[src/rtl/ex_stage.sv]
// Execute stage: ID/EX register, ALU, EX/MEM register.
// Feeds both decode forwarding paths from registered state only.

package ex_pkg;

    localparam logic [7:0] EXE_NOP_OP   = 8'b0000_0000;
    localparam logic [7:0] EXE_AND_OP   = 8'b0010_0100;
    localparam logic [7:0] EXE_OR_OP    = 8'b0010_0101;
    localparam logic [7:0] EXE_XOR_OP   = 8'b0010_0110;
    localparam logic [7:0] EXE_SLT_OP   = 8'b0010_1010;
    localparam logic [7:0] EXE_SLTU_OP  = 8'b0010_1011;
    localparam logic [7:0] EXE_SLTIU_OP = 8'b0101_1000;
    localparam logic [7:0] EXE_ADDU_OP  = 8'b0010_0001;
    localparam logic [7:0] EXE_SUBU_OP  = 8'b0010_0011;

    localparam logic [2:0] EXE_RES_NOP        = 3'b000;
    localparam logic [2:0] EXE_RES_LOGIC      = 3'b001;
    localparam logic [2:0] EXE_RES_ARITHMETIC = 3'b100;

    localparam logic [4:0] NOP_REG_ADDR = 5'b00000;

    typedef struct packed {
        logic [7:0]  aluop;
        logic [2:0]  alusel;
        logic [31:0] reg1;
        logic [31:0] reg2;
        logic [4:0]  wd;
        logic        wreg;
    } id_ex_t;

    typedef struct packed {
        logic [4:0]  wd;
        logic [31:0] wdata;
        logic        wreg;
    } ex_mem_t;

    localparam id_ex_t ID_EX_NOP = '{
        aluop:  EXE_NOP_OP,
        alusel: EXE_RES_NOP,
        reg1:   32'd0,
        reg2:   32'd0,
        wd:     NOP_REG_ADDR,
        wreg:   1'b0
    };

    localparam ex_mem_t EX_MEM_NOP = '{
        wd:    NOP_REG_ADDR,
        wdata: 32'd0,
        wreg:  1'b0
    };

endpackage

module ex_stage
    import ex_pkg::*;
(
    input  logic        clk,
    input  logic        rst,
    input  logic        stall_id_i,
    input  logic        stall_ex_i,
    input  logic        stall_mem_i,
    input  logic        flush_i,
    input  logic [7:0]  aluop_i,
    input  logic [2:0]  alusel_i,
    input  logic [31:0] reg1_i,
    input  logic [31:0] reg2_i,
    input  logic [4:0]  wd_i,
    input  logic        wreg_i,
    output logic [4:0]  ex_wd_o,
    output logic [31:0] ex_wdata_o,
    output logic        ex_wreg_o,
    output logic [4:0]  mem_wd_o,
    output logic [31:0] mem_wdata_o,
    output logic        mem_wreg_o
);

    id_ex_t      id_ex;
    ex_mem_t     ex_mem;
    logic [31:0] arith_res;
    logic [31:0] logic_res;

    // ID/EX register: flush, then decode bubble, then capture, else hold
    always_ff @(posedge clk or negedge rst) begin
        if (!rst) begin
            id_ex <= ID_EX_NOP;
        end else if (flush_i) begin
            id_ex <= ID_EX_NOP;
        end else if (stall_id_i && !stall_ex_i) begin
            id_ex <= ID_EX_NOP;
        end else if (!stall_id_i) begin
            id_ex <= '{
                aluop:  aluop_i,
                alusel: alusel_i,
                reg1:   reg1_i,
                reg2:   reg2_i,
                wd:     wd_i,
                wreg:   wreg_i
            };
        end
    end

    // Compare/add/sub and bitwise results from latched operands
    always_comb begin
        arith_res = 32'd0;
        logic_res = 32'd0;
        case (id_ex.aluop)
            EXE_SLTU_OP,
            EXE_SLTIU_OP: arith_res = {31'd0, id_ex.reg1 < id_ex.reg2};
            EXE_SLT_OP:   arith_res = {31'd0, $signed(id_ex.reg1) < $signed(id_ex.reg2)};
            EXE_ADDU_OP:  arith_res = id_ex.reg1 + id_ex.reg2;
            EXE_SUBU_OP:  arith_res = id_ex.reg1 - id_ex.reg2;
            EXE_AND_OP:   logic_res = id_ex.reg1 & id_ex.reg2;
            EXE_OR_OP:    logic_res = id_ex.reg1 | id_ex.reg2;
            EXE_XOR_OP:   logic_res = id_ex.reg1 ^ id_ex.reg2;
            default: begin
                arith_res = 32'd0;
                logic_res = 32'd0;
            end
        endcase
    end

    // Result class select; unknown classes yield zero
    always_comb begin
        ex_wdata_o = 32'd0;
        case (id_ex.alusel)
            EXE_RES_ARITHMETIC: ex_wdata_o = arith_res;
            EXE_RES_LOGIC:      ex_wdata_o = logic_res;
            default:            ex_wdata_o = 32'd0;
        endcase
    end

    assign ex_wd_o   = id_ex.wd;
    assign ex_wreg_o = id_ex.wreg;

    // EX/MEM register: flush, then EX bubble, then capture, else hold
    always_ff @(posedge clk or negedge rst) begin
        if (!rst) begin
            ex_mem <= EX_MEM_NOP;
        end else if (flush_i) begin
            ex_mem <= EX_MEM_NOP;
        end else if (stall_ex_i && !stall_mem_i) begin
            ex_mem <= EX_MEM_NOP;
        end else if (!stall_ex_i) begin
            ex_mem <= '{
                wd:    ex_wd_o,
                wdata: ex_wdata_o,
                wreg:  ex_wreg_o
            };
        end
    end

    assign mem_wd_o    = ex_mem.wd;
    assign mem_wdata_o = ex_mem.wdata;
    assign mem_wreg_o  = ex_mem.wreg;

endmodule

[config.mk]
export PLATFORM = ihp-sg13g2
export DESIGN_NAME = ex_stage
export DESIGN_NICKNAME = d
export VERILOG_FILES = /design/src/rtl/ex_stage.sv
export SDC_FILE = /design/constraint.sdc
export NUM_CORES = 1
export LEC_CHECK = 0
export BUFFER_PORTS_ARGS = -buffer_cell sg13g2_buf_2
export CORE_AREA = 17 17 248 251
export CTS_BUF_LIST = sg13g2_buf_2 sg13g2_buf_4 sg13g2_buf_8
export DETAILED_ROUTE_END_ITERATION = 6
export DIE_AREA = 0 0 265 268
export SYNTH_ARGS = -nofsm -noshare
export SYNTH_HDL_FRONTEND = slang
export SYNTH_SLANG_ARGS = --single-unit
[constraint.sdc]
create_clock -name clk -period 3.7 [get_ports clk]
set_clock_uncertainty 0.1 [all_clocks]
set_input_delay 0.555 -clock clk [delete_from_list [all_inputs] [get_ports clk]]
set_output_delay 0.555 -clock clk [all_outputs]
set_load 0.005 [all_outputs]
# --- Word level (Yosys, flattened, before mapping) ---
# Cells that the tools add are included.
op_classes:
  add_sub_neg: 2
  mul: 0
  n_div: 0
  n_bitwise: 3
  order_cmp: 2
  n_shift: 0
  muxes: 9
  eq_ne: 12
  reduce_logical: 5
op_table:
  columns: ["operator", "n"]
  rows:
  - ["$mux 81", 3]
  - ["$pmux 32 s4", 1]
  - ["$mux 38", 3]
  - ["$pmux 32 s3", 1]
  - ["$lt 32x32->1", 2]
  - ["$pmux 32 s2", 1]
  - ["$eq 8x6->1 const B", 7]
  - ["$add 32x32->32", 1]
  - ["$and 32x32->32", 1]
  - ["$or 32x32->32", 1]
  - ["$sub 32x32->32", 1]
  - ["$xor 32x32->32", 1]
  - ["$eq 8x7->1 const B", 1]
  - ["$ne 3x1->1 const B", 2]
  - ["$eq 3x1->1 const B", 1]
  - ["$eq 3x3->1 const B", 1]
  - ["$logic_and 1x1->1", 2]
  - ["$logic_not 1->1", 2]
  - ["$reduce_or 2->1", 1]
totals:
  output_inout_bits: 76
  latchBits: 0
  wordCells: 42
  ram_bits: 0
  mem_count: 0
  ff_bits: 119
  mem_bits_ro: 0
  in_bits: 87

# --- Longest topological paths before layout ---
# Gate-level depths: netlist of the first run.
logic_depth:
  ltp_word: 7
  mapped_depth: 16
  ltp_nobuf: 13

# --- Worst setup path before layout of the first run ---
# Ideal clock, no wire load.
synth_path:
  path_type: "reg-to-output"
  from: "register id_ex[48] (netlist name)"
  to: "output port ex_wdata_o[31]"
  required_time_ns: 3.045
  path_slack_ns: 1.119
  t_arrival_ns: 1.926
  stages_incl_launch_ff: 16
  path_buffers: 2
  path_cell_list: "dfrbpq_1 -> buf_16 -> nor2b_2 -> o21ai_1 -> a22oi_1 -> nor4_2 -> nand4_1 -> and2_1 -> a221oi_1 -> or2_1 -> a221oi_1 -> buf_2 -> nor3_1 -> o21ai_1 -> xnor2_1 -> o21ai_1"
synth_between:
  elab_chain_cells: 3
  elab_cells_between_ends: 4
  classes_between: "add/sub: 2; mux: 2"
synth_rtl:
  columns: ["item", "line", "text"]
  rows:
  - ["start: declaration", "77", "id_ex_t id_ex;"]
  - ["start signal: assignment", "91", "id_ex <= '{"]
  - ["$sub 32x32->32 / $add 32x32->32 (equally long branches)", "111, 110", null]
  - ["$pmux 32 s4 *", "106", "case (id_ex.aluop)"]
  - ["$pmux 32 s2 *", "125", "case (id_ex.alusel)"]
  - ["end: declaration", "70", "output logic [31:0] ex_wdata_o,"]
# Mark *: on every way between the ends. The rest lies on a longest branch, timed or not.

# --- Worst setup path in the final report of the first run ---
# Ends and elaborated chain as after synthesis.

==> metrics.md, run 1 <==
| Metric | Value |
|---|---|
| Outcome | `finished, violations left` |
| Failing checks | `fanout limit` |
| Nets@finish | `1498` |
| Die footprint | `71000 µm²` |
| Pwr/cell area | `201 nW/µm²` |
| Reg clk slew, reported paths | `30 ps` |
| Area share of and/or/nand/nor cells after synthesis | `20.7%` |
| Clk Tree Root Cell | `buf_8` |
| Crit end category | `primary output` |
| First-pass GRT wire length | `62300 µm` |
| Final ANT Viol Nets | `0` |
| All-Layer GR Usage | `7.55%` |
| Sequential area share after synthesis | `36.8%` |
| Core ar. | `53100 µm²` |
| # resized after CTS | `0` |
| CP cell instances | `buf_1 > nor2b_2 > o21ai_1 > a22oi_1 > nor4_2 > nand4_1 > and2_1 > a221oi_1 > buf_2 > o21ai_1 > and4_1 > nor3_1 > o21ai_1 > xnor2_1 > o21ai_1 > buf_2` |
| FF+latch area | `5830 µm²` |
| PortBufs | `162` |
| CP startpoint kind | `register` |
| Fin crit share | `93.2%` |
| Fin area | `18300 µm²` |
| Hold Path Class | `reg2reg` |
| Post-synthesis mux area share | `0.573%` |
| Max-fanout violation count | `1` |
| Compound-gate portion of the synthesized area | `22.9%` |
| DP Cell Count | `1353` |
| N_diodes | `0` |
| Syn_area_per_cell | `13.1 µm²` |
| Syn_nets | `1293` |
| Avg WL per Cell | `29.4 µm` |
| HPWL Detailed | `33500 µm` |
| Tapcell count | `0` |
| RSZ-0062 raised after global routing | `no` |
| Final Core Density | `34.5%` |
| Die height | `268 µm` |
| Remaining DRCs | `0` |
| Final hold viol count | `0` |
| Post-synth cell types | `33` |
| Leakage | `2.25 µW` |
| Cts hold-fix bufs | `0` |
| Worst Path Max Fanout | `8` |
| Setup Viol. Count Final | `0` |
| Buffer depth of the longest clock path | `3` |
| Post-synth top flop | `dfrbpq_1` |
| Post-CTS setup buffer count | `0` |
| Mapped Area | `15800 µm²` |
| Setup TNS | `0 ps` |
| Pins Over Slew Limit | `0` |
| Gr ovfl total | `0` |
| Required time of the critical path | `3040 ps` |
| Die X | `265 µm` |
| Syn Inst Count | `1206` |
| Iter 0 DRT Violations | `586` |
| Area of the multi-input gates | `8140 µm²` |
| Commonest cells after routing, fill and taps aside | `buf_2 (166), inv_1 (155), a22oi_1 (119), dfrbpq_1 (119), buf_1 (114)` |
| Final GP Congestion | `0.486` |
| Clock sinks | `119` |
| CTS Buf Count | `49` |
| Pin count of the biggest net entering global routing | `17` |
| Non-Filler Instances | `1418` |
| Largest family of logic cells by synthesized area | `compound AO/OA/AOI/OAI gates` |
| Worst vdd ir | `3.14 mV` |
| Worst slew pin tran | `680 ps` |
| Leading cell type in the layout, fill and taps excluded | `buf_2` |
| CP most frequent cell | `o21ai_1` |
| Largest stage delay, worst path | `230 ps` |
| H-tree depth | `5` |
| Initial core utilization | `29.8%` |
| DP Worst Slack | `492 ps` |
| Area growth, synth to finish | `15.7%` |
| Slowest cell on crit path | `nand4_1` |
| Ys Warns | `1` |
| Vias in the first global route | `8774` |
| CTS tree | `done` |
| Cell Area, Placed | `17000 µm²` |
| XOR/XNOR Fraction of Synth Area | `7.25%` |
| Critical path data arrival time | `2790 ps` |
| I/O pin count | `163` |
| #FFs+latches synth | `119` |
| Fmax | `0.290 GHz` |
| 1st-pass router iterations | `5` |
| Final wirelength | `41600 µm` |
| Minimum clock period | `3450 ps` |
| Antenna violations before repair | `0` |
| Relative slew slack | `72.9%` |
| Crit Path Category | `reg2out` |
| Max-Cap Viols | `0` |
| Via count | `9076` |
| Via density | `6.40` |
| Share of cells above drive strength 1 | `15.4%` |
| Layout fillers | `3585` |
| Worst-Skew Late Latency | `310 ps` |
| Final worst slack | `253 ps` |
| Rows | `61` |
==> stage by stage <==
step	hold slack, ps	total power (µW)
2_1_floorplan	170	2110
3_3_place_gp	176	2230
3_5_place_dp	182	2240
4_1_cts	189	3690
5_1_grt	203	3820
6_report	191	3680
==> logic make-up after synthesis <==
family / Yosys count
flip-flops: 119
buffers and inverters: 272
AO/OA/AOI/OAI: 357
AND/OR/NAND/NOR: 374
multiplexers: 5
XOR/XNOR: 79
==> cell type report <==
cell class	count	area share [%]
multi-input cells	815	44.5
flip-flops and latches	119	31.8
repair buffers	280	12.7
clock buffers	49	6.31
inverters	146	4.34
clock inverters	9	0.268
==> worst max-delay path: cells and delay by family, from the launching register on <==
family	cells	cell delay (ps)
AND/OR/NAND/NOR	6	1020
AO/OA/AOI/OAI	6	780
buffers and inverters	3	410
flip-flops	1	180
XOR/XNOR	1	100
==> synth_stat cells, drive strengths merged, types with 7 or more instances <==
master | instances | area share, %
nand3b | 7 | 0.56
nor4 | 11 | 0.83
nor2b | 22 | 1.3
and2 | 29 | 1.7
nand2b | 23 | 1.3
nand3 | 27 | 1.5
or2 | 23 | 1.3
nand2 | 65 | 3.0
buf | 126 | 6.7
nand4 | 15 | 1.0
dfrbpq | 119 | 37
xor2 | 18 | 1.7
o21ai | 113 | 6.5
a21oi | 83 | 4.8
nor3 | 32 | 1.9
a22oi | 119 | 8.2
a221oi | 10 | 0.92
xnor2 | 61 | 5.6
nor2 | 99 | 4.5
inv | 146 | 5.0
and3 | 11 | 0.88
a21o | 32 | 2.6
==> path summary, 6_finish.rpt <==
kind / start / end / cells after the start / slack, ps
setup / recovery: id_ex[48] / ex_wdata_o[31] / 16 / 250
hold / removal: mem_wdata_o[25] / mem_wdata_o[25] / 2 / 190
setup reg to reg: id_ex[11] / mem_wdata_o[21] / 14 / 1110
hold reg to reg: mem_wdata_o[25] / mem_wdata_o[25] / 2 / 190
max in group asynchronous: rst / id_ex[56] / 4 / 2310
min in group asynchronous: rst / id_ex[13] / 2 / 580
==> metal layers <==
metal | track usage, % | wire [µm]
Metal2 | 18.3 | 21200
Metal4 | 0.244 | 1700
Metal3 | 12.2 | 18700
Metal5 | 0 | 18
==> state kept, by name, summed over array words and instances, names as in the netlist <==
signal,cells
ex_wd_o,5
ex_wreg_o,1
id_ex,75
mem_wd_o,5
mem_wdata_o,32
mem_wreg_o,1
==> where the power goes <==
group | switching (µW) | internal [µW] | total (µW)
sequential | 37.7 | 1790 | 1830
combinational | 241 | 163 | 404
clock | 473 | 974 | 1450
total | 751 | 2930 | 3680
Power figures use the tool's default switching activity.
==> run 2, diff against run 1 <==
Settings changed: SETUP_SLACK_MARGIN set to 0.4.
==> run 2 against run 1 <==
The flow still finishes with violations (fanout limit). Critical path type unchanged. Worst setup slack better by 190 ps. Maximum frequency rose by 5.8%. Power is 0.97% higher. Sequential share of layout area decreased by 0.84 points.
==> metrics.md, run 2 (synthesis results as in run 1) <==
| Metric | Value |
|---|---|
| Crit end category | `primary output` |
| Final Core Density | `35.5%` |
| Via density | `6.36` |
| I/O pin count | `163` |
| Total power | `3720 µW` |
| Max reg flops | `75` |
| Critical path data arrival time | `2600 ps` |
| Max-Cap Viols | `0` |
| CP startpoint kind | `register` |
| Tapcell count | `0` |
| Die footprint | `71000 µm²` |
| Buffer depth of the longest clock path | `3` |
| Minimum clock period | `3260 ps` |
| Antenna violations before repair | `0` |
| Pin count of the biggest net entering global routing | `17` |
| Cts hold-fix bufs | `0` |
| Clk Tree Root Cell | `buf_8` |
| Initial core utilization | `29.8%` |
| Avg WL per Cell | `28.8 µm` |
| Core ar. | `53100 µm²` |
| Setup Viol. Count Final | `0` |
| Vias in the first global route | `8831` |
| Share of cells above drive strength 1 | `17.5%` |
| Hold Path Class | `reg2reg` |
| Required time of the critical path | `3040 ps` |
| Rows | `61` |
| Final hold viol count | `0` |
| Leakage | `2.23 µW` |
| Die X | `265 µm` |
| Die height | `268 µm` |
| Remaining DRCs | `0` |
| Failing checks | `fanout limit` |
| Worst vdd ir | `6.36 mV` |
| Max-fanout violation count | `1` |
| 1st-pass router iterations | `5` |
| Fmax | `0.307 GHz` |
| Final wirelength | `42200 µm` |
| Final worst slack | `442 ps` |
| HPWL Detailed | `33500 µm` |
| Worst slew pin tran | `690 ps` |
| Clock sinks | `119` |
| Commonest cells after routing, fill and taps aside | `buf_2 (172), inv_1 (155), buf_1 (147)` |
| Via count | `9326` |
| PortBufs | `162` |
| CTS tree | `done` |
| Reg clk slew, reported paths | `20 ps` |
| Relative slew slack | `72.5%` |
| Pwr/cell area | `197 nW/µm²` |
| Fin crit share | `88.1%` |
| Crit Path Category | `reg2out` |
| Iter 0 DRT Violations | `559` |
| Outcome | `finished, violations left` |
| Largest register by flop count | `id_ex` |
| DP Worst Slack | `492 ps` |
| Nets@finish | `1546` |
| Gr ovfl total | `0` |
| Leading cell type in the layout, fill and taps excluded | `buf_2` |
| Setup TNS | `0 ps` |
| Pins Over Slew Limit | `0` |
| Worst Path Max Fanout | `6` |
| All-Layer GR Usage | `7.60%` |
| First-pass GRT wire length | `62700 µm` |
| Area growth, synth to finish | `19.2%` |
| N_diodes | `0` |
| H-tree depth | `5` |
| Final GP Congestion | `0.486` |
| Final ANT Viol Nets | `0` |
| CTS Buf Count | `49` |
| Worst-Skew Late Latency | `310 ps` |
| RSZ-0062 raised after global routing | `yes` |
run 2: changes by cell type in the layout (fill, tap and decap cells not counted), sizes merged:
cell  delta
buf     +48
run 2: worst max-delay path, stage by stage (launching register included):
cell and delay [ps]:
dfrbpq_2 200, buf_8 80, nor2b_2 110, o21ai_1 80, a22oi_1 80, buf_2 110, nor4_2 40, buf_1 80
a221oi_1 180, and2_1 150, a221oi_1 100, buf_2 110, or2_1 120, a221oi_1 220, buf_1 130, buf_2 90
nor3_2 30, o21ai_1 130, o21ai_1 130, buf_2 120
run 2: layout make-up:
cell class | count | area, µm²
sequential | 119 | 5850
multi-input combinational | 815 | 8200
timing repair buffer | 328 | 2810
inverter | 146 | 795
clock buffer | 49 | 1160
fill | 3530 | 34300
clock inverter | 9 | 49.0
run 2: per-layer routing:
metal | global-route usage [%] | wire, µm | part of all wire, %
Metal2 | 18.5 | 21600 | 51
Metal5 | 0 | 10 | 0.024
Metal4 | 0.244 | 1720 | 4.1
Metal3 | 12.2 | 18900 | 45
run 2: final timing paths:
kind	start	endpoint	cells past startpoint	slack, ps
max reg2reg	id_ex[48]	mem_wdata_o[0]	20	1100
min in group asynchronous	rst	id_ex[45]	2	570
max in group asynchronous	rst	mem_wdata_o[18]	4	2330
min reg2reg	mem_wdata_o[25]	mem_wdata_o[25]	2	190
min	mem_wdata_o[25]	mem_wdata_o[25]	2	190
max	id_ex[48]	ex_wdata_o[0]	19	440
run 2: power by group:
part	internal, µW	switching [µW]
Combinational	186	251
Sequential	1790	38.6
Clock	974	472
run 2: repair_timing:
item / in CTS / in global routing
resized for setup: 3 / 43
endpoints found under the setup margin: 7 / 13
pin swaps: 13 / 41
setup buffers: 17 / 38
run 2: stage by stage:
step | hold WS (ps) | instances | area [µm²]
2_1_floorplan | 170 | 1206 | 15800
6_report | 191 | 1466 | 18900
3_3_place_gp | 176 | 1353 | 17000
4_1_cts | 189 | 1428 | 18400
5_1_grt | 203 | 1466 | 18900
3_5_place_dp | 182 | 1353 | 17000
